## src/rtl/conv_sched_if.sv

```systemverilog
`default_nettype none
// =============================================================================
// Module   : conv_sched_if
// Brief    : Control, RAM-read and result handshake bundle of conv_sched.
// Revision : 1.0 - initial release
// =============================================================================
interface conv_sched_if #(
    parameter int BITWIDTH = 8,
    parameter int ACCW     = 24,
    parameter int DATA_AW  = 12,
    parameter int WT_AW    = 6,
    parameter int IDX_W    = 11
);
    logic                start;
    logic                busy;
    logic                done;
    logic                data_rd_en;
    logic [DATA_AW-1:0]  data_addr;
    logic [BITWIDTH-1:0] data_rdata;
    logic                wt_rd_en;
    logic [WT_AW-1:0]    wt_addr;
    logic [BITWIDTH-1:0] wt_rdata;
    logic                result_valid;
    logic                result_ready;
    logic [ACCW-1:0]     result_data;
    logic [IDX_W-1:0]    result_idx;

    modport master (
        input  start,
        output busy, done,
        output data_rd_en, data_addr,
        input  data_rdata,
        output wt_rd_en, wt_addr,
        input  wt_rdata,
        output result_valid,
        input  result_ready,
        output result_data, result_idx
    );

    modport slave (
        output start,
        input  busy, done,
        input  data_rd_en, data_addr,
        output data_rdata,
        input  wt_rd_en, wt_addr,
        output wt_rdata,
        input  result_valid,
        output result_ready,
        input  result_data, result_idx
    );
endinterface
`default_nettype wire

```

## src/rtl/conv_sched.sv

```systemverilog
`default_nettype none
// =============================================================================
// Module   : conv_sched
// Brief    : Single time-shared MAC walking every output of a multi-channel,
//            multi-filter valid convolution held in external RAMs.
// Revision : 1.0 - initial release
// =============================================================================
module conv_sched #(
    parameter int BITWIDTH     = 8,
    parameter int FILTERWIDTH  = 3,
    parameter int FILTERHEIGHT = 3,
    parameter int STRIDE       = 1,
    parameter int CHANNEL      = 3,
    parameter int DATAWIDTH    = 28,
    parameter int DATAHEIGHT   = 28,
    parameter int BATCH        = 2,
    parameter int ACCW         = 2*BITWIDTH+8
) (
    input wire           clk,
    input wire           rst_n,
    conv_sched_if.master bus
);
    localparam int c_OW      = (DATAWIDTH - FILTERWIDTH) / STRIDE + 1;
    localparam int c_OH      = (DATAHEIGHT - FILTERHEIGHT) / STRIDE + 1;
    localparam int c_TAPS    = FILTERHEIGHT * FILTERWIDTH;
    localparam int c_K       = CHANNEL * c_TAPS;
    localparam int c_PLANE   = DATAHEIGHT * DATAWIDTH;
    localparam int c_NOUT    = BATCH * c_OH * c_OW;
    localparam int c_DATA_AW = (CHANNEL * c_PLANE > 1) ? $clog2(CHANNEL * c_PLANE) : 1;
    localparam int c_WT_AW   = (BATCH * c_K > 1) ? $clog2(BATCH * c_K) : 1;
    localparam int c_IDX_W   = (c_NOUT > 1) ? $clog2(c_NOUT) : 1;
    localparam int c_B_W     = (BATCH > 1) ? $clog2(BATCH) : 1;
    localparam int c_R_W     = (c_OH > 1) ? $clog2(c_OH) : 1;
    localparam int c_X_W     = (c_OW > 1) ? $clog2(c_OW) : 1;
    localparam int c_C_W     = (CHANNEL > 1) ? $clog2(CHANNEL) : 1;
    localparam int c_M_W     = (FILTERHEIGHT > 1) ? $clog2(FILTERHEIGHT) : 1;
    localparam int c_N_W     = (FILTERWIDTH > 1) ? $clog2(FILTERWIDTH) : 1;

    localparam logic [2:0] c_IDLE = 3'd0;
    localparam logic [2:0] c_RUN  = 3'd1;
    localparam logic [2:0] c_WAIT = 3'd2;
    localparam logic [2:0] c_OUT  = 3'd3;
    localparam logic [2:0] c_DONE = 3'd4;

    logic [2:0]         r_state, w_state_nxt;
    logic [c_B_W-1:0]   r_b, w_b_nxt;
    logic [c_R_W-1:0]   r_r, w_r_nxt;
    logic [c_X_W-1:0]   r_x, w_x_nxt;
    logic [c_C_W-1:0]   r_c, w_c_nxt;
    logic [c_M_W-1:0]   r_m, w_m_nxt;
    logic [c_N_W-1:0]   r_n, w_n_nxt;
    logic [c_IDX_W-1:0] r_idx, w_idx_nxt;
    logic               w_load;
    logic               w_last_tap;
    logic               w_last_out;
    logic [c_DATA_AW-1:0] r_data_addr, w_data_addr_nxt;
    logic [c_WT_AW-1:0]   r_wt_addr, w_wt_addr_nxt;
    logic               r_acc_en;
    logic               r_acc_first;
    logic [ACCW-1:0]    r_acc;
    logic [ACCW-1:0]    w_d_ext, w_w_ext, w_prod;

    assign w_last_tap = (r_c == c_C_W'(CHANNEL - 1)) &&
                        (r_m == c_M_W'(FILTERHEIGHT - 1)) &&
                        (r_n == c_N_W'(FILTERWIDTH - 1));
    assign w_last_out = (r_idx == c_IDX_W'(c_NOUT - 1));

    always_comb begin
        w_state_nxt = r_state;
        w_b_nxt     = r_b;
        w_r_nxt     = r_r;
        w_x_nxt     = r_x;
        w_c_nxt     = r_c;
        w_m_nxt     = r_m;
        w_n_nxt     = r_n;
        w_idx_nxt   = r_idx;
        w_load      = 1'b0;
        case (r_state)
            c_IDLE: begin
                if (bus.start) begin
                    w_state_nxt = c_RUN;
                    w_b_nxt     = '0;
                    w_r_nxt     = '0;
                    w_x_nxt     = '0;
                    w_c_nxt     = '0;
                    w_m_nxt     = '0;
                    w_n_nxt     = '0;
                    w_idx_nxt   = '0;
                    w_load      = 1'b1;
                end
            end
            c_RUN: begin
                if (w_last_tap) begin
                    w_state_nxt = c_WAIT;
                end else begin
                    w_load = 1'b1;
                    if (r_n != c_N_W'(FILTERWIDTH - 1)) begin
                        w_n_nxt = r_n + c_N_W'(1);
                    end else begin
                        w_n_nxt = '0;
                        if (r_m != c_M_W'(FILTERHEIGHT - 1)) begin
                            w_m_nxt = r_m + c_M_W'(1);
                        end else begin
                            w_m_nxt = '0;
                            w_c_nxt = r_c + c_C_W'(1);
                        end
                    end
                end
            end
            c_WAIT: w_state_nxt = c_OUT;
            c_OUT: begin
                if (bus.result_ready) begin
                    if (w_last_out) begin
                        w_state_nxt = c_DONE;
                    end else begin
                        w_state_nxt = c_RUN;
                        w_load      = 1'b1;
                        w_c_nxt     = '0;
                        w_m_nxt     = '0;
                        w_n_nxt     = '0;
                        w_idx_nxt   = r_idx + c_IDX_W'(1);
                        if (r_x != c_X_W'(c_OW - 1)) begin
                            w_x_nxt = r_x + c_X_W'(1);
                        end else begin
                            w_x_nxt = '0;
                            if (r_r != c_R_W'(c_OH - 1)) begin
                                w_r_nxt = r_r + c_R_W'(1);
                            end else begin
                                w_r_nxt = '0;
                                w_b_nxt = r_b + c_B_W'(1);
                            end
                        end
                    end
                end
            end
            c_DONE:  w_state_nxt = c_IDLE;
            default: w_state_nxt = c_IDLE;
        endcase
    end

    // Addresses are formed from the tap about to be issued so they register alongside rd_en.
    assign w_data_addr_nxt = c_DATA_AW'(32'(w_c_nxt) * c_PLANE +
                             (32'(w_r_nxt) * STRIDE + 32'(w_m_nxt)) * DATAWIDTH +
                             32'(w_x_nxt) * STRIDE + 32'(w_n_nxt));
    assign w_wt_addr_nxt   = c_WT_AW'(32'(w_b_nxt) * c_K + 32'(w_c_nxt) * c_TAPS +
                             32'(w_m_nxt) * FILTERWIDTH + 32'(w_n_nxt));

    // Operands widened to ACCW; the low ACCW bits of the product are the signed result.
    assign w_d_ext = {{(ACCW-BITWIDTH){bus.data_rdata[BITWIDTH-1]}}, bus.data_rdata};
    assign w_w_ext = {{(ACCW-BITWIDTH){bus.wt_rdata[BITWIDTH-1]}}, bus.wt_rdata};
    assign w_prod  = w_d_ext * w_w_ext;

    always_ff @(posedge clk) begin
        if (!rst_n) begin
            r_state     <= c_IDLE;
            r_b         <= '0;
            r_r         <= '0;
            r_x         <= '0;
            r_c         <= '0;
            r_m         <= '0;
            r_n         <= '0;
            r_idx       <= '0;
            r_data_addr <= '0;
            r_wt_addr   <= '0;
            r_acc_en    <= 1'b0;
            r_acc_first <= 1'b0;
            r_acc       <= '0;
        end else begin
            r_state     <= w_state_nxt;
            r_b         <= w_b_nxt;
            r_r         <= w_r_nxt;
            r_x         <= w_x_nxt;
            r_c         <= w_c_nxt;
            r_m         <= w_m_nxt;
            r_n         <= w_n_nxt;
            r_idx       <= w_idx_nxt;
            if (w_load) begin
                r_data_addr <= w_data_addr_nxt;
                r_wt_addr   <= w_wt_addr_nxt;
            end
            r_acc_en    <= (r_state == c_RUN);
            r_acc_first <= (r_state == c_RUN) && (r_c == '0) && (r_m == '0) && (r_n == '0);
            if (r_acc_en) begin
                r_acc <= (r_acc_first ? '0 : r_acc) + w_prod;
            end
        end
    end

    assign bus.busy         = (r_state != c_IDLE);
    assign bus.done         = (r_state == c_DONE);
    assign bus.data_rd_en   = (r_state == c_RUN);
    assign bus.wt_rd_en     = (r_state == c_RUN);
    assign bus.data_addr    = r_data_addr;
    assign bus.wt_addr      = r_wt_addr;
    assign bus.result_valid = (r_state == c_OUT);
    assign bus.result_data  = r_acc;
    assign bus.result_idx   = r_idx;
endmodule
`default_nettype wire
```

## src/flat_wrapper.sv

```systemverilog
// flat-port wrapper written by rule: the top's interface ports become plain ports
module conv_sched_flat 
#(
    parameter int BITWIDTH     = 8,
    parameter int FILTERWIDTH  = 3,
    parameter int FILTERHEIGHT = 3,
    parameter int STRIDE       = 1,
    parameter int CHANNEL      = 3,
    parameter int DATAWIDTH    = 28,
    parameter int DATAHEIGHT   = 28,
    parameter int BATCH        = 2,
    parameter int ACCW         = 2*BITWIDTH+8
)
  (clk, rst_n, bus_start, bus_busy, bus_done, bus_data_rd_en, bus_data_addr, bus_data_rdata, bus_wt_rd_en, bus_wt_addr, bus_wt_rdata, bus_result_valid, bus_result_ready, bus_result_data, bus_result_idx);
  conv_sched_if #(.BITWIDTH(BITWIDTH), .ACCW(ACCW)) bus_i ();
  input wire clk;
  input wire rst_n;
  input wire logic [$bits(bus_i.start)-1:0] bus_start;
  output wire logic [$bits(bus_i.busy)-1:0] bus_busy;
  output wire logic [$bits(bus_i.done)-1:0] bus_done;
  output wire logic [$bits(bus_i.data_rd_en)-1:0] bus_data_rd_en;
  output wire logic [$bits(bus_i.data_addr)-1:0] bus_data_addr;
  input wire logic [$bits(bus_i.data_rdata)-1:0] bus_data_rdata;
  output wire logic [$bits(bus_i.wt_rd_en)-1:0] bus_wt_rd_en;
  output wire logic [$bits(bus_i.wt_addr)-1:0] bus_wt_addr;
  input wire logic [$bits(bus_i.wt_rdata)-1:0] bus_wt_rdata;
  output wire logic [$bits(bus_i.result_valid)-1:0] bus_result_valid;
  input wire logic [$bits(bus_i.result_ready)-1:0] bus_result_ready;
  output wire logic [$bits(bus_i.result_data)-1:0] bus_result_data;
  output wire logic [$bits(bus_i.result_idx)-1:0] bus_result_idx;
  assign bus_i.start = bus_start;
  assign bus_busy = bus_i.busy;
  assign bus_done = bus_i.done;
  assign bus_data_rd_en = bus_i.data_rd_en;
  assign bus_data_addr = bus_i.data_addr;
  assign bus_i.data_rdata = bus_data_rdata;
  assign bus_wt_rd_en = bus_i.wt_rd_en;
  assign bus_wt_addr = bus_i.wt_addr;
  assign bus_i.wt_rdata = bus_wt_rdata;
  assign bus_result_valid = bus_i.result_valid;
  assign bus_i.result_ready = bus_result_ready;
  assign bus_result_data = bus_i.result_data;
  assign bus_result_idx = bus_i.result_idx;
  conv_sched #(.BITWIDTH(BITWIDTH), .FILTERWIDTH(FILTERWIDTH), .FILTERHEIGHT(FILTERHEIGHT), .STRIDE(STRIDE), .CHANNEL(CHANNEL), .DATAWIDTH(DATAWIDTH), .DATAHEIGHT(DATAHEIGHT), .BATCH(BATCH), .ACCW(ACCW)) u_core (.clk(clk), .rst_n(rst_n), .bus(bus_i));
endmodule
```

## config.mk

```make
export PLATFORM = ihp-sg13g2
export DESIGN_NAME = conv_sched_flat
export DESIGN_NICKNAME = d
export VERILOG_FILES = /design/src/rtl/conv_sched_if.sv /design/src/rtl/conv_sched.sv /design/src/flat_wrapper.sv
export SDC_FILE = /design/constraint.sdc
export NUM_CORES = 1
export LEC_CHECK = 0
export BUFFER_PORTS_ARGS = -buffer_cell sg13g2_buf_1
export CAP_MARGIN = 40
export CORE_MARGIN = 20
export CORE_UTILIZATION = 35
export CTS_CLUSTER_SIZE = 8
export DETAILED_ROUTE_END_ITERATION = 16
export GPL_ROUTABILITY_DRIVEN = 0
export GPL_TIMING_DRIVEN = 0
export SYNTH_ARGS = -nofsm -noshare
export SYNTH_HDL_FRONTEND = slang
export SYNTH_SLANG_ARGS = --single-unit
```

## constraint.sdc

```tcl
create_clock -name clk -period 6.2 [get_ports clk]
set_clock_uncertainty 0.2 [all_clocks]
set_input_delay 0.31 -clock clk [delete_from_list [all_inputs] [get_ports clk]]
set_output_delay 0.31 -clock clk [all_outputs]
set_load 0.005 [all_outputs]
```

## ihp-sg13g2_excerpts/config.mk

```make
# From ihp-sg13g2/config.mk (excerpt)
# A value set with ?= is a default, which the design's own settings replace.
export DONT_USE_CELLS += \
sg13g2_lgcp_1 \
sg13g2_sighold \
sg13g2_slgcp_1 \
sg13g2_dfrbp_2
export IO_PLACER_V ?= Metal2
export IO_PLACER_H ?= Metal3
export CORE_MARGIN ?= 17.5
export PLACE_DENSITY ?= 0.65
export MIN_ROUTING_LAYER    ?= Metal2
export MAX_ROUTING_LAYER    ?= Metal5
```

## ihp-sg13g2_excerpts/tech.lef

```lef
# From ihp-sg13g2/lef/sg13g2_tech.lef (excerpt)
LAYER Metal2
  TYPE ROUTING ;
  DIRECTION VERTICAL ;
  PITCH 0.48 ;
  WIDTH 0.20 ;
END Metal2
LAYER Metal3
  TYPE ROUTING ;
  DIRECTION HORIZONTAL ;
  PITCH 0.42 ;
  WIDTH 0.20 ;
END Metal3
LAYER Metal4
  TYPE ROUTING ;
  DIRECTION VERTICAL ;
  PITCH 0.48 ;
  WIDTH 0.20 ;
END Metal4
LAYER Metal5
  TYPE ROUTING ;
  DIRECTION HORIZONTAL ;
  PITCH 0.42 ;
  WIDTH 0.20 ;
END Metal5
# From ihp-sg13g2/lef/sg13g2_stdcell.lef (excerpt)
SITE CoreSite
  CLASS CORE ;
  SIZE 0.48 BY 3.78 ;
END CoreSite
```

## ihp-sg13g2_excerpts/setRC.tcl

```tcl
# From ihp-sg13g2/setRC.tcl (excerpt)
# kohm/um and pF/um, for estimates until the routed wires are extracted.
set_layer_rc -layer Metal2 -resistance 2.53519E-03 -capacitance 1.69121E-04
set_layer_rc -layer Metal3 -resistance 1.54329E-03 -capacitance 1.82832E-04
set_layer_rc -layer Metal4 -resistance 6.31424E-04 -capacitance 1.66454E-04
set_layer_rc -layer Metal5 -resistance 6.84051E-04 -capacitance 8.57431E-05
set_wire_rc -signal -resistance 2.07259E-03 -capacitance 1.73072E-04
set_wire_rc -clock -resistance 2.48603E-03 -capacitance 1.44812E-04
```

## ihp-sg13g2_excerpts/cells.lib

```liberty
/* An excerpt, not the whole library; the values are those that the flow read. It holds, for a
   selection of cell families, the type with the most total area after synthesis. Some cells of the
   worst setup path after layout are included. Delay tables are given for some arcs of that path. Of
   an arc's conditions, only those that set its delay on the path are kept. The other tables are
   samples, cut to their first index points. Everything else is left out. */
/* ihp-sg13g2/lib/sg13g2_stdcell_typ_1p20V_25C.lib */
library (sg13g2_stdcell_typ_1p20V_25C) {
  delay_model : table_lookup;
  capacitive_load_unit (1,pf);
  leakage_power_unit : "1pW";
  time_unit : "1ns";
  voltage_unit : "1V";
  nom_temperature : 25;
  nom_voltage : 1.2;
  operating_conditions (sg13g2_stdcell_typ_1p20V_25C) {
    process : 1;
    temperature : 25;
    voltage : 1.2;
  }
  lu_table_template (TIMING_DELAY_7x7ds1) {
    variable_1 : input_net_transition;
    variable_2 : total_output_net_capacitance;
  }
  power_lut_template (passive_POWER_7x1ds1) {
    variable_1 : input_transition_time;
  }
  cell (sg13g2_a21o_1) {
    area : 12.7008;
    pin (X) {
      direction : "output";
      function : "((A1*A2)+B1)";
      timing () {
        related_pin : "B1";
        timing_sense : positive_unate;
        timing_type : combinational;
        when : "(A1 * !A2)";
        cell_fall (TIMING_DELAY_7x7ds1) {
          index_1 ("0.0186, 0.0966, 0.174, 0.3294, 0.6408, 1.263, 2.5074");
          index_2 ("0.001, 0.0234, 0.039, 0.0648, 0.108, 0.18, 0.3");
          values ( \
            "0.0901402, 0.154753, 0.190701, 0.248833, 0.345181, 0.505336, 0.771759", \
            "0.12255, 0.187535, 0.223801, 0.282021, 0.378277, 0.538487, 0.805015", \
            "0.146158, 0.212662, 0.249121, 0.307515, 0.404032, 0.564307, 0.83072", \
            "0.180788, 0.24963, 0.286374, 0.344934, 0.441959, 0.602351, 0.869126", \
            "0.228856, 0.303456, 0.340949, 0.39918, 0.496167, 0.656833, 0.923722", \
            "0.291131, 0.376099, 0.414691, 0.472539, 0.569275, 0.729958, 0.997325", \
            "0.370661, 0.475097, 0.517637, 0.578478, 0.676273, 0.835808, 1.10286" \
          );
        }
      }
    }
    pin (A1) {
      direction : "input";
      capacitance : 0.00271758;
    }
    pin (A2) {
      direction : "input";
      capacitance : 0.00280734;
    }
    pin (B1) {
      direction : "input";
      capacitance : 0.00263163;
    }
  }
  cell (sg13g2_buf_4) {
    area : 14.5152;
    pin (X) {
      direction : "output";
      function : "A";
      timing () {
        related_pin : "A";
        timing_sense : positive_unate;
        timing_type : combinational;
        cell_rise (TIMING_DELAY_7x7ds1) {
          index_1 ("0.0186, 0.0966, 0.174, 0.3294, 0.6408, 1.263, 2.5074");
          index_2 ("0.001, 0.0936, 0.156, 0.2592, 0.432, 0.72, 1.2");
          values ( \
            "0.0708627, 0.146472, 0.190494, 0.262318, 0.382614, 0.582578, 0.915767", \
            "0.112562, 0.189354, 0.233147, 0.305124, 0.425221, 0.625319, 0.958699", \
            "0.142069, 0.221334, 0.264958, 0.336668, 0.456993, 0.657009, 0.989728", \
            "0.186016, 0.270647, 0.313167, 0.384914, 0.504516, 0.704125, 1.03711", \
            "0.250398, 0.343617, 0.387176, 0.458528, 0.576566, 0.774763, 1.10751", \
            "0.343592, 0.452729, 0.497676, 0.567669, 0.685707, 0.882699, 1.21466", \
            "0.476174, 0.609273, 0.659483, 0.731131, 0.84833, 1.04444, 1.3752" \
          );
        }
      }
    }
    pin (A) {
      direction : "input";
      capacitance : 0.00370215;
    }
  }
  cell (sg13g2_dfrbpq_1) {
    area : 48.9888;
    cell_leakage_power : 510.516;
    pin (Q) {
      direction : "output";
      function : "IQ";
    }
    pin (CLK) {
      direction : "input";
      capacitance : 0.00276968;
      internal_power () {
        rise_power (passive_POWER_7x1ds1) {
          index_1 ("0.0186, 0.0966, 0.174");
          values ( \
            "0.0110468, 0.0106605, 0.0106869" \
          );
        }
      }
    }
    pin (D) {
      direction : "input";
      capacitance : 0.00141962;
    }
    pin (RESET_B) {
      direction : "input";
      capacitance : 0.00508666;
    }
    ff (IQ,IQN) {
      clear : "RESET_B'";
      clocked_on : "CLK";
      next_state : "D";
    }
  }
  cell (sg13g2_mux2_2) {
    area : 19.9584;
    pin (X) {
      direction : "output";
      function : "(!S*A0)+(S*A1)";
      timing () {
        related_pin : "A0";
        timing_sense : positive_unate;
        timing_type : combinational;
        cell_fall (TIMING_DELAY_7x7ds1) {
          index_1 ("0.0186, 0.0966, 0.174, 0.3294, 0.6408, 1.263, 2.5074");
          index_2 ("0.001, 0.0468, 0.078, 0.1296, 0.216, 0.36, 0.6");
          values ( \
            "0.117344, 0.205617, 0.244768, 0.304757, 0.401746, 0.561746, 0.827735", \
            "0.150593, 0.239095, 0.278648, 0.338579, 0.435648, 0.595608, 0.862106", \
            "0.178231, 0.268842, 0.30834, 0.368692, 0.465879, 0.625767, 0.892101", \
            "0.221289, 0.316626, 0.357023, 0.417799, 0.515155, 0.675228, 0.941223", \
            "0.284356, 0.389728, 0.431096, 0.492923, 0.590769, 0.751275, 1.01732", \
            "0.367454, 0.490931, 0.535836, 0.59984, 0.696788, 0.857342, 1.12393", \
            "0.484498, 0.627835, 0.678827, 0.747027, 0.847704, 1.00781, 1.27385" \
          );
        }
      }
    }
    pin (A0) {
      direction : "input";
      capacitance : 0.00277208;
    }
    pin (A1) {
      direction : "input";
      capacitance : 0.00287527;
    }
    pin (S) {
      direction : "input";
      capacitance : 0.00504218;
    }
  }
  cell (sg13g2_nor2_1) {
    area : 7.2576;
    cell_leakage_power : 82.9235;
    pin (Y) {
      direction : "output";
      function : "!(A+B)";
    }
    pin (A) {
      direction : "input";
      capacitance : 0.00304068;
    }
    pin (B) {
      direction : "input";
      capacitance : 0.00291906;
    }
  }
  cell (sg13g2_xnor2_1) {
    area : 14.5152;
    cell_leakage_power : 194.767;
    pin (Y) {
      direction : "output";
      function : "!(A^B)";
    }
    pin (A) {
      direction : "input";
      capacitance : 0.00562179;
    }
    pin (B) {
      direction : "input";
      capacitance : 0.00508831;
    }
  }
}
```

# After elaboration in Yosys (flattened, before gate mapping)
# Index checks and enable logic that the tools add are counted.
# op_classes
addsub	15
mul	6
eq_ne	16
n_mux	52
reduce_logical	13
# op_table
operator	count
$mux W5	9
$mux W2	17
$mux W11	3
$mul A32 B3 Y10 const B	1
$add A24 B24 Y24	1
$mux W24	1
$pmux W11 S2	1
$pmux W5 S2	2
$pmux W2 S3	3
$mul A8 B8 Y16	1
$add A12 B12 Y12	1
$add A12 B2 Y12	1
$add A12 B5 Y12	1
$mux W3	4
$pmux W3 S4	1
$add A11 B1 Y11 const B	1
$eq A11 B11 Y1 const B	1
$add A5 B1 Y5 const B	2
$ne A5 B5 Y1 const B	2
$mux W1	9
$mul A2 B6 Y8 const B	1
$ne A2 B2 Y1 const B	4
$add A2 B1 Y2 const B	3
$add A5 B2 Y6	1
other kinds (21)	31
# word_totals
register_bits	75
inputBits	20
output_inout_bits	58
wordCells	115

# Logic depth before layout (Yosys ltp)
# depth
word_depth	11
mapped_depth	32
mapped_depth_nobuf	22

# Least setup slack after synthesis
# OpenSTA, ideal clock, no wires.
# synth_path
path_kind	input-to-reg
start	input port bus_data_rdata[1]
end	register u_core.r_acc[20], in the netlist u_core.bus.result_data[20]
setup_ns	0.139
arrival_ns	3.763
required_ns	5.861
slack_ns	2.098
stages	29
cell_sequence	buf_8 -> buf_8 -> buf_8 -> nand4_1 -> o21ai_1 -> buf_2 -> xnor2_1 -> mux2_2 -> a221oi_1 -> xnor2_1 -> xor2_1 -> buf_8 -> a221oi_1 -> a221oi_1 -> a221oi_1 -> buf_4 -> o21ai_1 -> buf_4 -> xor2_1 -> buf_8 -> a21oi_2 -> a221oi_1 -> buf_4 -> a21oi_2 -> a221oi_1 -> nand2_2 -> mux2_1 -> nand2_1 -> a221oi_1
# synth_between
elab_chain_len	2
# synth_lines
item	line	source
start: declaration	flat_wrapper.sv:23	input wire logic [$bits(bus_i.data_rdata)-1:0] bus_data_rdata;
$mul A8 B8 Y16	conv_sched.sv:151	assign w_prod = w_d_ext * w_w_ext;
$add A24 B24 Y24	conv_sched.sv:184	r_acc <= (r_acc_first ? '0 : r_acc) + w_prod;
end signal: assignment	conv_sched.sv:184	
end: declaration	conv_sched.sv:60	logic [ACCW-1:0] r_acc;
# Every way passes these cells.
# A chain may end at the register's enable or synchronous reset.

# Worst setup path after layout
# layout_path
start	input port bus_wt_rdata[3]
end	register u_core.r_acc[20], in the netlist u_core.bus.result_data[20]
# layout_between
elab_chain_len	2
# layout_lines
item	line	source
start: declaration	flat_wrapper.sv:26	input wire logic [$bits(bus_i.wt_rdata)-1:0] bus_wt_rdata;
$mul A8 B8 Y16	conv_sched.sv:151	
$add A24 B24 Y24	conv_sched.sv:184	
# Every way passes these cells.

# Cells and area after synthesis, for the excerpt's cell types
# synth_cells_by_type
cell	count	total_area_um2
dfrbpq_1	75	3674.2
xnor2_1	126	1828.9
nor2_1	193	1400.7
a21o_1	44	558.8
buf_4	19	275.8
mux2_2	1	20.0
other types (33)	1217	11851.4
all cells	1675	19609.7

# Worst setup path after layout, arc by arc
# Extracted parasitics: loads include the wires, and delays are computed at the effective capacitance, not at the whole load.
# layout_path_start
path_kind	input-to-reg
input_arrival_ns	0.3100
# layout_path_arcs
cell	pins	edges	wire_delay_in_ns	input_transition_ns	load_pF	arc_delay_ns	t_out_ns
buf_1	A to X	rise to rise	0.0000	0.0001	0.0131	0.0771	0.3871
buf_8	A to X	rise to rise	0.0001	0.0608	0.0188	0.0833	0.4705
buf_1	A to X	rise to rise	0.0002	0.0245	0.0517	0.1960	0.6666
buf_8	A to X	rise to rise	0.0004	0.2151	0.0322	0.1404	0.8075
buf_1	A to X	rise to rise	0.0002	0.0375	0.0605	0.2254	1.0331
nand4_1	D to Y	rise to fall	0.0004	0.2504	0.0052	0.1754	1.2089
o21ai_1	B1 to Y	fall to rise	0.0000	0.1185	0.0104	0.0970	1.3059
buf_2	A to X	rise to rise	0.0002	0.1405	0.0216	0.1395	1.4456
a21o_1	B1 to X	rise to rise	0.0003	0.0570	0.0040	0.0786	1.5245
buf_2	A to X	rise to rise	0.0000	0.0350	0.0206	0.0939	1.6185
nand3_1	B to Y	rise to fall	0.0003	0.0522	0.0050	0.0895	1.7083
mux2_2	A0 to X	fall to fall	0.0000	0.1007	0.0164	0.1818	1.8902
[9 not listed]	n/a	n/a	n/a	n/a	n/a	n/a	n/a
buf_4	A to X	rise to rise	0.0000	0.0923	0.0216	0.1272	3.3126
xor2_1	A to X	rise to rise	0.0002	0.0401	0.0093	0.1313	3.4441
buf_8	A to X	rise to rise	0.0001	0.1015	0.0358	0.1089	3.5531
a21oi_2	A2 to Y	rise to fall	0.0005	0.0337	0.0081	0.0614	3.6150
a221oi_1	A1 to Y	fall to rise	0.0001	0.0518	0.0079	0.1805	3.7956
buf_4	A to X	rise to rise	0.0001	0.1654	0.0328	0.1657	3.9614
a21oi_2	A2 to Y	rise to fall	0.0005	0.0530	0.0036	0.0587	4.0206
a221oi_1	A2 to Y	fall to rise	0.0000	0.0403	0.0219	0.3134	4.3340
nand2_2	B to Y	rise to fall	0.0005	0.3281	0.0253	0.1751	4.5097
a21o_1	A1 to X	fall to fall	0.0002	0.1241	0.0058	0.1431	4.6529
a21o_1	B1 to X	fall to fall	0.0001	0.0350	0.0040	0.1056	4.7586
a221oi_1	B1 to Y	fall to rise	0.0000	0.0299	0.0033	0.1197	4.8783
# layout_path_end
arrival_ns	4.8783
required_ns	6.1566
slack_ns	1.2783

==> summary.txt <==
Clk buf depth: 2
Final hold violation count: 0
Root Driver: buf_8
Row count: 61
Grt total ovfl: 0
Reg2reg end: u_core.bus.result_data[20]
DIE AREA: 76,600 sq um
Worst Path Required: 6160 ps
Number of H-tree levels: 4
CP Launch Point: bus_wt_rdata[3]
PortBufs: 62
Fin cells: 1,909
Ant diodes: 0
Die width: 277 um
TritonCTS clock tree: built
Outcome: finished with violations
Crit path launch type: input port
Delay of the slowest critical-path stage: 310 ps
Slowest cell on crit path: a221oi_1
First-pass GRT wire length: 75.0 mm
Routed wire length: 47.3 mm
Antenna violations before repair: 0
Max Cap Viol: 0
Nature of the critical path endpoint: flop
Post-synth top area share: 0.187
Vias: 11,900
Final setup violation count: 0
CP delay by family, top: compound AO/OA/AOI/OAI gates
Critical path class: in -> reg
YS warnings: 1
Area of the mapped netlist: 19,600 sq um
Core box area: 54,500 sq um
Total power: 2.73 mW
Unrepaired setup endpoints after global routing: no
Yosys cell types: 39
Crit path capture: u_core.bus.result_data[20]
Tcrit/Tclk final: 0.794
Max-fanout violation count: 1
Net count, final: 1,926
Final setup TNS: 0 ps
Dpl cells: 1,887
Drt drc: 0
Worst-Margin Slew: 368 ps
Top-count cell post-synth: nor2_1
Worst min-delay path startpoint: rst_n
GRT Total Usage: 0.0807
Share of layout cells above drive strength 1: 0.0576
Resized Gates After CTS: 0
Vias in the first global route: 11,500
Failing checks: max-fanout violations
Routed Antenna Nets: 0
Ys flop type: dfrbpq_1
Die height: 277 um
TAP cells: 0
Worst reg2reg startpoint: u_core.bus.result_data[0]
Worst Path Arrival: 4880 ps
Via density: 6.22
Top-Level Pins: 78
P&R area growth vs syn: 11.8%
Leak: 2110 nW
Synth cell count leaders: 193 x nor2_1, 170 x nand2_1, 154 x o21ai_1, 138 x buf_1, 126 x xnor2_1
R2R Setup Slk: 1900 ps
Iter 0 DRT Violations: 693
Hold-fix buffer count after cts: 0
PD cells: 125 nW/um^2
Placed standard-cell area: 21,200 sq um
CTS sink count: 75
WL per Instance: 24.8 um
Clk slew on worst S/H paths: 30 ps
Post CTS Setup Buffer Count: 0
Initial Util: 0.360
Largest net degree at the start of global routing: 17
FF-to-FF path depth: 29
Crit path max fanout: 8
CTS buffer count: 17
Synth top area cells: dfrbpq_1 19%, xnor2_1 9.3%, nor2_1 7.1%
Buf/Inv on CP: 12
Max Freq: 203 MHz
Avg Inst Size Synth: 11.7 sq um
Min cycle time layout: 4920 ps
WP depth: 33
HP Class: in -> reg
#FFs+latches synth: 75
VDD IR max: 7.43 mV
Gate count of the mapped netlist: 1,675
Slew Viols, Final: 0
Slew margin rel.: 0.853
Post-DP HPWL: 38.6 mm
Design area: 21,900 sq um
Worst skew pair latency: 300 ps
Drt pass-1 iters: 5
Register area share after synthesis: 0.187
Crit-path most repeated cell: a221oi_1
Synth area leader: dfrbpq_1
tightest hold or removal path: stages:
cell     delay (ps)
buf_1            90
nand4_1          50
nor4_1           40
power breakdown:
part / internal (mW) / switching [mW]
Combinational: 0.612 / 0.826
Sequential: 0.712 / 0.0189
Clock: 0.388 / 0.173
layer usage:
layer | track usage | share of wire | wire length [um]
Metal2 | 0.207 | 0.53 | 25200
Metal3 | 0.123 | 0.42 | 19900
Metal4 | 0.00162 | 0.046 | 2170
Metal5 | 0 | 0.0019 | 89
placed cells by master, fill, tap and decap left out, drive strengths merged:
cell type | netlist | layout
xnor2 | 126 | 126
nor2b | 33 | 33
a22oi | 56 | 56
nor2 | 193 | 193
and3 | 10 | 10
nand2b | 41 | 41
xor2 | 37 | 37
nand3 | 47 | 47
mux2 | 33 | 33
a21o | 44 | 44
inv | 65 | 70
nor3 | 54 | 54
and4 | 13 | 13
tiehi | 1 | 75
nand2 | 177 | 177
o21ai | 154 | 154
or4 | 4 | 4
buf | 206 | 361
a221oi | 44 | 44
nand4 | 22 | 22
nand3b | 15 | 15
or2 | 30 | 30
or3 | 11 | 11
nor4 | 17 | 17
and2 | 46 | 46
a21oi | 121 | 121
dfrbpq | 75 | 75
state kept, by name (all words and copies together) (netlist names):
name and cells:
u_core.r_m 2, u_core.bus.result_data 24, u_core.r_x 5, u_core.r_c 2, u_core.r_state 3, u_core.r_b 1
u_core.bus.data_addr 12, u_core.r_acc_en 1, u_core.r_r 5, u_core.r_acc_first 1, u_core.r_n 2, u_core.bus.result_idx 11
u_core.bus.wt_addr 6
through the flow:
| step | utilization | hold slack (ps) | setup WS, ps |
|---|---|---|---|
| 6_report | 0.403 | 29.2 | 1280 |
| 4_1_cts | 0.403 | 22.2 | 1330 |
| 3_3_place_gp | 0.378 | 87.3 | 1510 |
| 2_1_floorplan | - | 80.7 | 2100 |
| 5_1_grt | 0.403 | 26.0 | 919 |
| 3_5_place_dp | 0.388 | 91.0 | 1010 |
layout make-up:
cell class | instances | area (sq um)
Tie cell | 75 | 544
Fill cell | 3604 | 32500
Clock inverter | 5 | 27.2
Clock buffer | 17 | 749
Sequential cell | 75 | 3670
Timing Repair Buffer | 138 | 1000
Multi-Input combinational cell | 1328 | 13500
Buffer | 206 | 2100
Inverter | 65 | 363
cell families after synthesis:
family / synth area share
flops: 0.187
xor+xnor: 0.121
compound gates: 0.221
simple gates: 0.315
other cells: 0.000370
buf+inv: 0.126
mux: 0.0306
worst min-delay path by stage:
stage	end	slack, ps	cells after the start
after CTS	u_core.r_state[2]	20	3
after global routing	u_core.r_state[2]	30	3
after global placement	u_core.bus.data_addr[2]	90	2
after detailed placement	u_core.bus.data_addr[7]	90	2
final	u_core.r_state[2]	30	3
after floorplan	u_core.bus.data_addr[7]	80	2
(Power assumes the default switching activity.)
